$ cat src/rtl/xmit_pkg.sv
// Shared types and control-block layout for the transmit priority scheduler.
package xmit_pkg;

    localparam int CTRL_W     = 24;
    localparam int LEN_W      = 12;
    localparam int LEN_LSB    = 0;
    localparam int LENCHK_LSB = 12;

    typedef enum logic [2:0] {
        ST_IDLE,
        ST_LOAD,
        ST_XFER,
        ST_DISCARD,
        ST_IFG
    } state_t;

endpackage

$ cat src/rtl/xmit_ctrl_check.sv
// Combinational decode of a 24-bit control block: frame length plus
// validity (redundant length copy matches, length within legal bounds).
module xmit_ctrl_check
    import xmit_pkg::*;
#(
    parameter int MIN_LEN = 64,
    parameter int MAX_LEN = 1518
) (
    input  logic [CTRL_W-1:0] ctrl,
    output logic [LEN_W-1:0]  len,
    output logic              valid
);

    logic [LEN_W-1:0] len_chk;

    assign len     = ctrl[LEN_LSB +: LEN_W];
    assign len_chk = ctrl[LENCHK_LSB +: LEN_W];
    assign valid   = (len_chk == len)
                   && (len >= LEN_W'(MIN_LEN))
                   && (len <= LEN_W'(MAX_LEN));

endmodule

$ cat src/rtl/xmit_prio_sched.sv
// Frame-level transmit scheduler: strict hi/lo priority arbitration, control
// block validation, byte streaming with inter-frame gap, and drain of bad frames.
// Optional starvation guard for low priority: define XMIT_STARVE_GUARD_EN.
module xmit_prio_sched
    import xmit_pkg::*;
#(
    parameter int MIN_LEN      = 64,
    parameter int MAX_LEN      = 1518,
    parameter int IFG_CYCLES   = 12,
    parameter int MAX_HI_BURST = 4
) (
    input  logic              clk_sys,
    input  logic              reset,
    input  logic              hi_ctrl_valid,
    input  logic [CTRL_W-1:0] hi_ctrl,
    output logic              hi_ctrl_pop,
    input  logic [7:0]        hi_data,
    output logic              hi_data_rd,
    input  logic              lo_ctrl_valid,
    input  logic [CTRL_W-1:0] lo_ctrl,
    output logic              lo_ctrl_pop,
    input  logic [7:0]        lo_data,
    output logic              lo_data_rd,
    output logic [7:0]        tx_data,
    output logic              tx_valid,
    input  logic              tx_ready,
    output logic              tx_sof,
    output logic              tx_eof,
    output logic              m_discard_en,
    output logic              cur_prio,
    output logic              busy
);

    localparam int IFG_W = 16;

    state_t           state_reg, state_next;
    logic             sel_reg, sel_next;
    logic             cur_prio_reg, cur_prio_next;
    logic [LEN_W-1:0] remain_reg, remain_next;
    logic             sof_reg, sof_next;
    logic [IFG_W-1:0] ifg_reg, ifg_next;

    logic             grant_hi;
    logic [CTRL_W-1:0] ctrl_head;
    logic [LEN_W-1:0] ctrl_len;
    logic             ctrl_ok;
    logic [7:0]       data_head;

    // sel_reg remembers the queue chosen in IDLE; everything after muxes on it
    assign ctrl_head = sel_reg ? hi_ctrl : lo_ctrl;
    assign data_head = sel_reg ? hi_data : lo_data;

    xmit_ctrl_check #(
        .MIN_LEN (MIN_LEN),
        .MAX_LEN (MAX_LEN)
    ) u_ctrl_check (
        .ctrl  (ctrl_head),
        .len   (ctrl_len),
        .valid (ctrl_ok)
    );

`ifdef XMIT_STARVE_GUARD_EN
    logic [15:0] streak_reg, streak_next;

    assign grant_hi = hi_ctrl_valid
                    && !(lo_ctrl_valid && (streak_reg == 16'(MAX_HI_BURST)));

    always_comb begin
        streak_next = streak_reg;
        if (state_reg == ST_IDLE) begin
            if (!lo_ctrl_valid)
                streak_next = '0;
            else if (grant_hi)
                streak_next = streak_reg + 16'd1;
            else
                streak_next = '0;
        end
    end

    always_ff @(posedge clk_sys) begin
        if (reset)
            streak_reg <= '0;
        else
            streak_reg <= streak_next;
    end
`else
    assign grant_hi = hi_ctrl_valid;
`endif

    always_comb begin
        state_next    = state_reg;
        sel_next      = sel_reg;
        cur_prio_next = cur_prio_reg;
        remain_next   = remain_reg;
        sof_next      = sof_reg;
        ifg_next      = ifg_reg;
        hi_ctrl_pop   = 1'b0;
        lo_ctrl_pop   = 1'b0;
        hi_data_rd    = 1'b0;
        lo_data_rd    = 1'b0;
        tx_valid      = 1'b0;
        tx_data       = 8'h00;
        tx_sof        = 1'b0;
        tx_eof        = 1'b0;
        m_discard_en  = 1'b0;
        unique case (state_reg)
            ST_IDLE: begin
                if (hi_ctrl_valid || lo_ctrl_valid) begin
                    sel_next   = grant_hi;
                    state_next = ST_LOAD;
                end
            end
            ST_LOAD: begin
                hi_ctrl_pop   = sel_reg;
                lo_ctrl_pop   = !sel_reg;
                cur_prio_next = sel_reg;
                remain_next   = ctrl_len;
                sof_next      = 1'b1;
                if (ctrl_ok)
                    state_next = ST_XFER;
                else if (ctrl_len != '0)
                    state_next = ST_DISCARD;
                else
                    state_next = ST_IDLE;
            end
            ST_XFER: begin
                tx_valid = 1'b1;
                tx_data  = data_head;
                tx_sof   = sof_reg;
                tx_eof   = (remain_reg == LEN_W'(1));
                if (tx_ready) begin
                    hi_data_rd  = sel_reg;
                    lo_data_rd  = !sel_reg;
                    remain_next = remain_reg - LEN_W'(1);
                    sof_next    = 1'b0;
                    if (remain_reg == LEN_W'(1)) begin
                        if (IFG_CYCLES == 0) begin
                            state_next = ST_IDLE;
                        end else begin
                            state_next = ST_IFG;
                            ifg_next   = IFG_W'(IFG_CYCLES - 1);
                        end
                    end
                end
            end
            ST_DISCARD: begin
                m_discard_en = 1'b1;
                hi_data_rd   = sel_reg;
                lo_data_rd   = !sel_reg;
                remain_next  = remain_reg - LEN_W'(1);
                if (remain_reg == LEN_W'(1))
                    state_next = ST_IDLE;
            end
            ST_IFG: begin
                if (ifg_reg == '0)
                    state_next = ST_IDLE;
                else
                    ifg_next = ifg_reg - IFG_W'(1);
            end
            default: state_next = ST_IDLE;
        endcase
    end

    always_ff @(posedge clk_sys) begin
        if (reset) begin
            state_reg    <= ST_IDLE;
            sel_reg      <= 1'b0;
            cur_prio_reg <= 1'b0;
            remain_reg   <= '0;
            sof_reg      <= 1'b0;
            ifg_reg      <= '0;
        end else begin
            state_reg    <= state_next;
            sel_reg      <= sel_next;
            cur_prio_reg <= cur_prio_next;
            remain_reg   <= remain_next;
            sof_reg      <= sof_next;
            ifg_reg      <= ifg_next;
        end
    end

    assign cur_prio = cur_prio_reg;
    assign busy     = (state_reg != ST_IDLE);

endmodule

$ cat config.mk
export PLATFORM = ihp-sg13g2
export DESIGN_NAME = xmit_prio_sched
export DESIGN_NICKNAME = d
export VERILOG_FILES = /design/src/rtl/xmit_pkg.sv /design/src/rtl/xmit_ctrl_check.sv /design/src/rtl/xmit_prio_sched.sv
export SDC_FILE = /design/constraint.sdc
export NUM_CORES = 1
export LEC_CHECK = 0
export BUFFER_PORTS_ARGS = -buffer_cell sg13g2_buf_2
export CORE_UTILIZATION = 45
export DETAILED_ROUTE_END_ITERATION = 10
export GPL_TIMING_DRIVEN = 0
export PLACE_DENSITY = 0.75
export SYNTH_ARGS = -nofsm -noshare
export SYNTH_HDL_FRONTEND = slang
export SYNTH_SLANG_ARGS = --single-unit
$ cat constraint.sdc
create_clock -name clk_sys -period 1.8 [get_ports clk_sys]
set_input_delay 0.45 -clock clk_sys [delete_from_list [all_inputs] [get_ports clk_sys]]
set_output_delay 0.45 -clock clk_sys [all_outputs]
set_load 0.02 [all_outputs]
Word-level counts from Yosys, hierarchy flattened
Cells that the tools add are included.
- register bits after elaboration: 34
- logic and storage cells: 67
- input port bits: 69
- output and inout bits: 18
- magnitude comparators: 2
- reductions and logical operators: 16
- $add $sub $neg: 2
- multiplexer cells: 29
- equal/unequal tests: 12
- operators by type and width (cell ; count):
    two-way mux 16 bit ; 3
    case mux 12 bit (3 select lines) ; 1
    case mux 16 bit (2 select lines) ; 1
    two-way mux 24 bit ; 1
    zero test 16 bit ; 1
    two-way mux 8 bit ; 2
    subtractor 16 x 1 -> 16 bit (second input constant) ; 1
    two-way mux 3 bit ; 5
    case mux 3 bit (5 select lines) ; 1
    == test 12 x 1 -> 1 bit (second input constant) ; 1
    == test 12 bit ; 1
    >= comparator 12 x 7 -> 1 bit (second input constant) ; 1
    <= comparator 12 x 11 -> 1 bit (second input constant) ; 1
    two-way mux 12 bit ; 1
    inequality test 2 bit (second input constant) ; 6
    nonzero test 12 bit ; 1
    subtractor 12 x 1 -> 12 bit (second input constant) ; 1
    two-way mux 1 bit ; 9
    == test 3 x 2 -> 1 bit (second input constant) ; 2
    case mux 1 bit (2 select lines) ; 3
    AND reduction 2 bit ; 3
    nonzero test 3 bit ; 2
    AND reduction 5 bit ; 1
    two-way mux 2 bit ; 2
    8 further kinds ; 10

Longest topological paths before layout
Gate-level depths: netlist of run 1.
- word-level depth: 6
- depth in mapped cells: 8
- mapped depth without buffers: 7

Cells and area by module
Synthesis of run 1 repeated with hierarchy kept, for this count alone.
- cells, all modules: 356
- area total of the unflattened synthesis: 4895.0 sq um
- by module, submodules not included (module ; cells each ; sequential area each (sq um) ; instances ; area an instance (sq um)):
    xmit_prio_sched ; 320 ; 1665.6 ; 1 ; 4512.2
    xmit_ctrl_check ; 36 ; 0.0 ; 1 ; 382.8

Worst setup path after synthesis of run 1
No wires, ideal clock.
- path type: flip-flop to output port
- start point: reg sel_reg
- end point: out tx_data[0]
- path buffers: 4
- path slack: 281 ps
- data required time: 1350 ps
- arrival time: 1069 ps
- cell stages (with the launch flop): 8
- path through: dfrbpq_1 -> buf_1 -> buf_2 -> buf_1 -> buf_1 -> and2_1 -> a21oi_1 -> nor2_1
- longest elaborated chain between the ends: 2
- ends and longest elaborated chain (element ; RTL line ; text):
    from (decl) ; xmit_prio_sched.sv:37 ; logic sel_reg, sel_next;
    from (signal assigned) ; xmit_prio_sched.sv:174 ; sel_reg <= sel_next;
    two-way mux 8 bit ; xmit_prio_sched.sv:51 ; assign data_head = sel_reg ? hi_data : lo_data;
    two-way mux 8 bit ; xmit_prio_sched.sv:106 ; unique case (state_reg)
    to (decl) ; xmit_prio_sched.sv:24 ; output logic [7:0] tx_data,
Every way passes these cells.

Worst setup path after layout of run 1
- start point: reg sel_reg
- end point: out tx_data[1]
The elaborated chain is that of the path after synthesis.

==> results of run 1 <==
cell type report:
cell class	instances	area (um2)	area share, %
multi-input cells	298	2900	47.0
flip-flops and latches	34	1670	27.0
repair buffers	107	989	16.0
tie cells	34	247	3.99
plain buffers	16	160	2.58
clock buffers	9	131	2.11
inverters	9	49.0	0.793
clock inverters	6	32.7	0.528
worst max path at each step:
stage / end / from
4_1_cts: tx_eof / state_reg[2]
3_5_place_dp: tx_data[3] / sel_reg
5_1_grt: tx_data[3] / sel_reg
3_3_place_gp: tx_data[3] / sel_reg
6_report: tx_data[1] / sel_reg
2_1_floorplan: tx_data[0] / sel_reg
power by group through the flow:
| stage | Sequential [uW] | Clock [uW] | Combinational (uW) |
|---|---|---|---|
| 2_1_floorplan | 1260 | 0 | 696 |
| 3_5_place_dp | 1280 | 0 | 1030 |
| 3_3_place_gp | 1280 | 0 | 972 |
| 4_1_cts | 1270 | 386 | 1060 |
| 5_1_grt | 1290 | 427 | 1250 |
| 6_report | 1280 | 380 | 1130 |
placed cells by master, fill, tap and decap left out, types with 15 or more instances in the layout:
master | synthesis | routed
tiehi | 1 | 34
o21ai_1 | 35 | 35
inv_1 | 9 | 15
buf_2 | 1 | 89
dfrbpq_1 | 34 | 33
and2_1 | 16 | 16
nand2_1 | 27 | 26
nor2_1 | 54 | 54
a21oi_1 | 36 | 36
nor3_1 | 19 | 18
buf_1 | 15 | 26
cells by family after synthesis:
family	synth area share, %
AO/OA/AOI/OAI	18.3
XOR/XNOR	6.73
flip-flops	35.1
multiplexers	3.06
buffers and inverters	3.82
AND/OR/NAND/NOR	32.9
other	0.153
layer usage:
metal / track usage, % / vias up / part of all wire, % / routed length, um
Metal5: 0 / - / 0.35 / 43
Metal4: 0.0975 / 5 / 4.0 / 493
Metal3: 15.1 / 96 / 50 / 6120
Metal2: 20.0 / 1350 / 45 / 5520
Metal1: - / 1553 / - / -
tightest hold or removal path, cell delays in order (launching register included):
cell      delay (ns)
dfrbpq_1        0.18
nand2b_1        0.04
a21oi_1         0.05
stage by stage:
stage               hold slack [ns]  setup slack (ns)  cell area [um2]  TNS, ns
finish                        0.305             0.109             6180        0
global route                  0.322          -0.00631             6180  -0.0139
CTS                           0.308           0.00617             6090        0
detailed placement            0.296            -0.217             5870    -1.30
global placement              0.292            0.0687             5760        0
floorplan                     0.278             0.281             4980        0
repair_timing:
action | 4_1_cts | 5_1_grt
resized for setup | 14 | 9
endpoints found under the setup margin | 15 | 14
setup buffers | 1 | 5
pin swaps | 0 | 2
==> metrics.md, run 1 <==
| Metric | Value |
|---|---|
| DR vias/cell | 5.86 |
| Final core occ | 61.5% |
| Design Power | 2790 uW |
| Final Skew | 0.00912 ns |
| Drt drc | 0 |
| Status | completed |
| Startpoint Class | register |
| Setup-failing EPs final | 0 |
| FMAX | 0.591 GHz |
| Post-DP HPWL | 9.94 mm |
| Clock sink count | 34 |
| Tmin final | 1.69 ns |
| Final net count | 578 |
| Largest net degree at the start of global routing | 9 |
| Hold endpoint | cur_prio |
| Yosys top cell area share | 35.1% |
| Share of cells above drive strength 1 | 23.0% |
| Max-fanout violation count | 0 |
| R2R Path End | ifg_reg[10] |
| Clock slew at reported path FFs | 0.04 ns |
| Synth top area cells | dfrbpq_1 35%, nor2_1 8.3%, a21oi_1 6.9%, o21ai_1 6.7%, nand2_1 4.1% |
| Overall routed net length | 12.2 mm |
| Net Sw Frac | 33.4% |
| Max-cap violations | 0 |
| Slowest cell on crit path | dfrbpq_2 |
| Grt ovf | 0 |
| Die area | 19000 um2 |
| WL per Instance | 23.8 um |
| IR drop worst, VDD | 6.14 mV |
| Worst-skew pair later-pin latency | 0.23 ns |
| Initial antenna violation count | 0 |
| Int Power | 1860 uW |
| Logic pwr share | 40.6% |
| Most used DFF post-synth | dfrbpq_1 |
| Largest area contributor in the netlist | dfrbpq_1 |
| Tap Count | 0 |
| Ant. Diodes | 0 |
| Worst Path Buf+Inv | 5 |
| Row count | 26 |
| Area of the mapped netlist | 4740 um2 |
| Leakage | 0.271 uW |
| First-pass GRT wire length | 18.9 mm |
| Layout area overhead | 30.2% |
| Tcrit/Tclk final | 93.9% |
| Initial DRC Count | 239 |
| H-tree depth | 3 |
| FF-to-FF path depth | 9 |
| Hold Path Origin | cur_prio |
| Sequential share of power | 45.8% |
| Type of the most critical hold path | register to register |
| Mapped Cells | 359 |
| Crit Reg-Reg Startpoint | ifg_reg[3] |
| Critical path peak fanout | 8 |
| I/O pin count | 87 |
| Sw Pwr | 932 uW |
| Core box area | 10000 um2 |
| Critical path required time | 1.35 ns |
| Levels on crit path | 7 |
| Most frequent cells after synthesis | 54 x nor2_1, 36 x a21oi_1, 35 x o21ai_1 |
| Syn. warnings | 1 |
| Final Max Tran Viols | 0 |
| Setup CP Type | register to primary output |
| Yosys reg bits | 34 |
| Die Width | 138 um |
| Critical Path AT | 1.24 ns |
| # hold bufs at CTS | 0 |
| Largest register FFs | 16 |
| Antenna-violating nets left | 0 |
| Vias in the first global route | 3021 |
| Rel. slew slack | 88.7% |
| CTS root buf | buf_4 |
| Post-Layout Cell Count | 513 |
| IO Port Bufs | 85 |
| Max clock buf depth | 2 |
| GRT Util Overall | 8.67% |
| Avg Inst Size Synth | 13.2 um2 |
| Routability Congestion | 0.601 |
| CTS tree | built |
| Tightest Pin Transition | 0.284 ns |
| Sequential-to-total area share from yosys stat | 35.1% |
| Count leader, synth | nor2_1 |
| Final hold viol count | 0 |
| Worst path top cell family by delay | buffers and inverters |
| 1st-pass router iterations | 4 |
| Chip Height | 138 um |
| R2r setup slk | 0.16 ns |
| Netlist cell types | 32 |
| Post-placement cell count | 493 |
| Crit-path cells | buf_1 > inv_1 > buf_1 > buf_2 > a21oi_1 > nor2_1 > buf_2 |
| Clock share of power | 13.6% |
| Crit end category | primary output |
| Routed via count | 3004 |
| TritonCTS Buffers | 9 |
| Initial core utilization | 47.2% |
| Slowest stage delay, CP | 0.20 ns |
| PD cells | 451 nW/um2 |
| Hold Crit Depth | 2 |
| FILL cells | 562 |
No activity file was read; power rests on OpenSTA's default activity.
==> inputs of run 2 (changes only) <==
PLACE_DENSITY = 0.69   (was 0.75)
==> run 2 against run 1 <==
Against the previous run: worst hold slack improved by 0.0016 ns; clock power increased by 1%; fmax decreased by 1.7%; combinational power about the same; global-route usage decreased by 0.17 points; power decreased by 0.74%; clock-buffer cell count unchanged.
==> metrics.md, run 2 (synthesized netlist as in run 1, its figures left out) <==
| Metric | Value |
|---|---|
| Final Skew | 0.00720 ns (-0.00191 ns) |
| Die Width | 138 um (unchanged) |
| Int Power | 1850 uW (-0.57%) |
| CTS root buf | buf_4 |
| Ant. Diodes | 0 (unchanged) |
| Crit end category | primary output |
| CP dominant cell by count | buf_2 |
| Setup CP Type | register to primary output |
| TritonCTS Buffers | 9 (unchanged) |
| # hold bufs at CTS | 0 (unchanged) |
| Core box area | 10000 um2 (unchanged) |
| Net Sw Frac | 33.3% (-0.11 points) |
| Critical path peak fanout | 8 (unchanged) |
| Setup TNS | 0 ns (unchanged) |
| Vias in the first global route | 3027 (+0.20%) |
| Largest net degree at the start of global routing | 9 (unchanged) |
| FMAX | 0.581 GHz (-1.7%) |
| Startpoint Class | register |
| Clock share of power | 13.9% (+0.3 points) |
| Tcrit/Tclk final | 95.6% (+1.7 points) |
| FILL cells | 584 (+3.9%) |
| Sequential share of power | 46.0% (+0.2 points) |
| Final hold viol count | 0 (unchanged) |
| Status | completed |
| Slowest cell on crit path | dfrbpq_1 |
| Clock slew at reported path FFs | 0.04 ns (about the same) |
| Commonest cells after routing, fill and taps aside | 88 x buf_2, 54 x nor2_1, 36 x a21oi_1 |
| Die area | 19000 um2 (unchanged) |
| Critical Path AT | 1.27 ns (+0.03 ns) |
| Initial DRC Count | 191 (-20%) |
| Crit-path cells | buf_1 > buf_2 > nor2b_2 > buf_2 > buf_4 > o21ai_1 > nor2_1 > buf_2 |
| Sw Pwr | 922 uW (-1.1%) |
| Worst path top cell family by delay | buffers and inverters |
| Max clock buf depth | 2 (unchanged) |
| Max-fanout violation count | 0 (unchanged) |
| Final Max Tran Viols | 0 (unchanged) |
| Routed via count | 2883 (-4.0%) |
| Routability Congestion | 0.578 (-3.9%) |
| Slowest stage delay, CP | 0.17 ns (-0.03 ns) |
| Largest register FFs | 16 (unchanged) |
| CTS tree | built |
| Min Hold Slack | 0.307 ns (+0.00161 ns) |
| Layout area overhead | 29.8% |
| Clock sink count | 34 (unchanged) |
| Critical path required time | 1.35 ns (about the same) |
| Initial core utilization | 47.2% (unchanged) |
| Tap Count | 0 (unchanged) |
| GRT Util Overall | 8.49% (-0.17 points) |
| PD cells | 450 nW/um2 (-0.38%) |
| WL per Instance | 23.1 um (-2.9%) |
| Grt ovf | 0 (unchanged) |
| Initial antenna violation count | 0 (unchanged) |
| Commonest non-fill, non-tap cell in the layout | buf_2 |
| Max-cap violations | 0 (unchanged) |
| DR vias/cell | 5.65 (-3.5%) |
| Logic pwr share | 40.1% (-0.5 points) |
| Overall routed net length | 11.8 mm (-3.5%) |
| Final net count | 575 (-0.52%) |
| Post-Layout Cell Count | 510 (-0.58%) |
| Worst Path Buf+Inv | 5 (unchanged) |
| Chip Height | 138 um (unchanged) |
| Tightest Pin Transition | 0.272 ns (-0.0117 ns) |
| First-pass GRT wire length | 18.7 mm (-1.2%) |
| Drt drc | 0 (unchanged) |
| Register area | 1670 um2 (unchanged) |
| Antenna-violating nets left | 0 (unchanged) |
| Rel. slew slack | 89.1% (+0.47 points) |
| Post-placement cell count | 493 (unchanged) |
| 1st-pass router iterations | 4 (unchanged) |
| Type of the most critical hold path | register to register |
| Footprint of the multi-input gates | 2900 um2 (unchanged) |
| Post-DP HPWL | 9.66 mm (-2.8%) |
| IR drop worst, VDD | 5.03 mV (-18%) |
| IO Port Bufs | 85 (unchanged) |
| Setup-failing EPs final | 0 (unchanged) |
| Share of cells above drive strength 1 | 23.1% (+0.14 points) |
| I/O pin count | 87 (unchanged) |
| Worst-skew pair later-pin latency | 0.23 ns (about the same) |
| Row count | 26 (unchanged) |
| H-tree depth | 3 (unchanged) |
| Tmin final | 1.72 ns (+0.0298 ns) |
| Leakage | 0.267 uW (-1.6%) |
==> run 2: what timing repair did <==
item,in CTS,in global routing
setup buffers,1,2
resized for setup,12,12
setup endpoints to repair,14,15
pin swaps,0,1
==> run 2: per-layer routing <==
metal	routed length (um)	track usage, %	vias up
Metal1	-	-	1551
Metal2	5500	19.6	1280
Metal3	5950	14.9	52
Metal4	311	0	0
Metal5	0	0	-
==> run 2: per-stage QoR <==
step,setup slack [ns],utilization [%],total power [uW],area [um2]
floorplan,0.281,-,1960,4980
finish,0.0791,61.3,2770,6160
detailed placement,-0.212,58.4,2310,5870
global placement,0.0611,57.3,2260,5760
CTS,-0.00295,60.4,2720,6070
global route,-0.0266,61.3,2950,6160
==> run 2: cell type report <==
cell class	instances	area share (%)
buffer	16	2.45
clock buffer	9	2.12
tie	34	4.01
sequential	34	27.1
timing repair buffer	104	15.8
clock inverter	6	0.530
multi-input combinational	298	47.2
inverter	9	0.825
==> run 2: power by group through the flow <==
stage	clock network [uW]	registers, uW	logic (uW)
2_1_floorplan	0	1260	696
5_1_grt	433	1280	1230
6_report	384	1270	1110
3_3_place_gp	0	1280	985
3_5_place_dp	0	1280	1020
4_1_cts	402	1270	1050
==> run 2: worst min-delay path: cells and delay by family, from the launching register on <==
kind / cells / cell delay, ns
flops: 1 / 0.18
compound gates: 2 / 0.09
==> run 2: path summary, 6_finish.rpt <==
check,start,endpoint,slack [ns],cells after the start
max,state_reg[2],hi_data_rd,0.08,8
min,ifg_reg[8],ifg_reg[8],0.31,2
max reg2reg,ifg_reg[0],ifg_reg[11],0.19,10
min reg2reg,ifg_reg[8],ifg_reg[8],0.31,2
==> inputs of run 3 (changes only) <==
CORE_ASPECT_RATIO = 1.5   (was default)
==> run 3 against run 2 <==
Against the previous run: critical path depth increased by 2; power is 0.50% lower; cell area down 0.18%; via count increased by 2.7%; non-clock buffer count down 1; fmax is 2.0% higher; utilization is 0.44 points lower; critical endpoint is now tx_data[5]; worst hold slack lost 0.0037 ns; flip-flop and latch count is the same; clock-buffer cell count is the same; sequential power about the same; routed wire length is 1.9% higher.
==> metrics.md, run 3 (synthesized netlist as in run 1, its figures left out) <==
| Metric | Value |
|---|---|
| # hold bufs at CTS | 0 (unchanged) |
| Layout area overhead | 29.6% |
| Final Max Tran Viols | 0 (unchanged) |
| Initial core utilization | 47.0% (-0.25 points) |
| Startpoint Class | register |
| Worst-skew pair later-pin latency | 0.22 ns (about the same) |
| Clock slew at reported path FFs | 0.04 ns (about the same) |
| GRT Util Overall | 8.51% (+0.018 points) |
| CTS root buf | buf_4 |
| First-pass GRT wire length | 18.2 mm (-2.7%) |
| Commonest non-fill, non-tap cell in the layout | buf_2 |
| CP dominant cell by count | buf_8 |
| Critical Path AT | 1.24 ns (-0.03 ns) |
| Chip Height | 161 um (+17%) |
| FMAX | 0.592 GHz (+2.0%) |
| 1st-pass router iterations | 4 (unchanged) |
| Max-fanout violation count | 0 (unchanged) |
| Slowest stage delay, CP | 0.20 ns (+0.03 ns) |
| Tmin final | 1.69 ns (-0.0329 ns) |
| Crit-path cells | buf_8 > buf_8 > buf_8 > buf_8 > buf_2 > buf_4 > and2_1 > a21oi_1 > nor2_1 > buf_2 |
| Status | completed |
| Slowest cell on crit path | dfrbpq_2 |
| Clock sink count | 34 (unchanged) |
| Tightest Pin Transition | 0.311 ns (+0.0386 ns) |
| Largest net degree at the start of global routing | 9 (unchanged) |
| Final hold viol count | 0 (unchanged) |
| Grt ovf | 0 (unchanged) |
| IO Port Bufs | 85 (unchanged) |
| Max clock buf depth | 2 (unchanged) |
| IR drop worst, VDD | 5.71 mV (+14%) |
| Critical path peak fanout | 8 (unchanged) |
| WL per Instance | 23.6 um (+2.1%) |
| Overall routed net length | 12.0 mm (+1.9%) |
| Routed via count | 2960 (+2.7%) |
| TritonCTS Buffers | 9 (unchanged) |
| Antenna-violating nets left | 0 (unchanged) |
| Post-Layout Cell Count | 509 (-0.20%) |
| Setup CP Type | register to primary output |
| Largest register FFs | 16 (unchanged) |
| Die Width | 119 um (-14%) |
| Final core occ | 60.8% (-0.44 points) |
| Routability Congestion | 0.472 (-18%) |
| Ant. Diodes | 0 (unchanged) |
| Tap Count | 0 (unchanged) |
| H-tree depth | 3 (unchanged) |
| Final Skew | 0.00383 ns (-0.00338 ns) |
| Post-DP HPWL | 9.99 mm (+3.4%) |
| Row count | 32 (+23%) |
| Critical path required time | 1.35 ns (about the same) |
| Rel. slew slack | 87.6% (-1.5 points) |
| Setup-failing EPs final | 0 (unchanged) |
| Initial DRC Count | 172 (-9.9%) |
| DR vias/cell | 5.82 (+2.9%) |
| Tcrit/Tclk final | 93.8% (-1.8 points) |
| Share of cells above drive strength 1 | 23.4% (+0.24 points) |
| Die area | 19100 um2 (+0.79%) |
| Type of the most critical hold path | register to register |
| Core box area | 10100 um2 (+0.54%) |
| Drt drc | 0 (unchanged) |
| Crit end category | primary output |
| Initial antenna violation count | 0 (unchanged) |
| Leakage | 0.272 uW (+1.9%) |
| CTS tree | built |
| Vias in the first global route | 2785 (-8.0%) |
| Commonest cells after routing, fill and taps aside | 90 x buf_2, 54 x nor2_1, 36 x a21oi_1 |
| PD cells | 448 nW/um2 (-0.32%) |
| I/O pin count | 87 (unchanged) |
| Final net count | 574 (-0.17%) |
| Post-placement cell count | 493 (unchanged) |
| Max-cap violations | 0 (unchanged) |
run 3: cell types whose count changed in the layout (fill, tap and decap cells not counted), sizes merged:
cell  delta
buf      -1
run 3: power breakdown:
part,internal (uW),switching (uW),total (uW)
Combinational,454,650,1100
Clock,193,184,378
Sequential,1200,77.4,1270
Total,1840,912,2760
run 3: timing repair:
item / CTS / global route
endpoints found under the setup margin: 13 / 12
pin swaps: 0 / 3
resized for setup: 15 / 8
setup buffers: 1 / 1
run 3: worst max-delay path: cells and delay by family (launching register included):
family	cells	cell delay, ns
buffers and inverters	7	0.61
AO/OA/AOI/OAI	1	0.03
flip-flops	1	0.20
AND/OR/NAND/NOR	2	0.16
run 3: metrics by stage:
stage          hold slack, ns  setup TNS (ns)  instance area [um2]  total power [uW]  setup WS [ns]
2_1_floorplan           0.278               0                 4980              1960          0.281
3_3_place_gp            0.295               0                 5760              2250         0.0302
3_5_place_dp            0.296           -2.07                 5870              2300         -0.303
4_1_cts                 0.307               0                 6100              2730         0.0260
5_1_grt                 0.321       -0.000776                 6150              2920      -0.000776
6_report                0.303               0                 6150              2760          0.112
run 3: worst paths after layout:
| kind | from | end | slack [ns] | depth (start not counted) |
|---|---|---|---|---|
| worst max register to register | ifg_reg[3] | ifg_reg[10] | 0.20 | 9 |
| worst min-delay path | ifg_reg[2] | ifg_reg[2] | 0.30 | 2 |
| worst max-delay path | sel_reg | tx_data[5] | 0.11 | 10 |
| worst min register to register | ifg_reg[2] | ifg_reg[2] | 0.30 | 2 |
run 3: layer usage:
metal	up-vias	GRT usage (%)	wire [um]
Metal4	0	0.218	576
Metal1	1548	-	-
Metal2	1306	25.2	7110
Metal3	106	10.4	4300
Metal5	-	0	0
run 3: cell type report:
class / instances / area, um2
flip-flops and latches: 34 / 1670
plain buffers: 16 / 160
fillers: 587 / 3960
tie cells: 34 / 247
clock inverters: 6 / 32.7
clock buffers: 9 / 131
inverters: 9 / 50.8
multi-input cells: 298 / 2900
repair buffers: 103 / 954
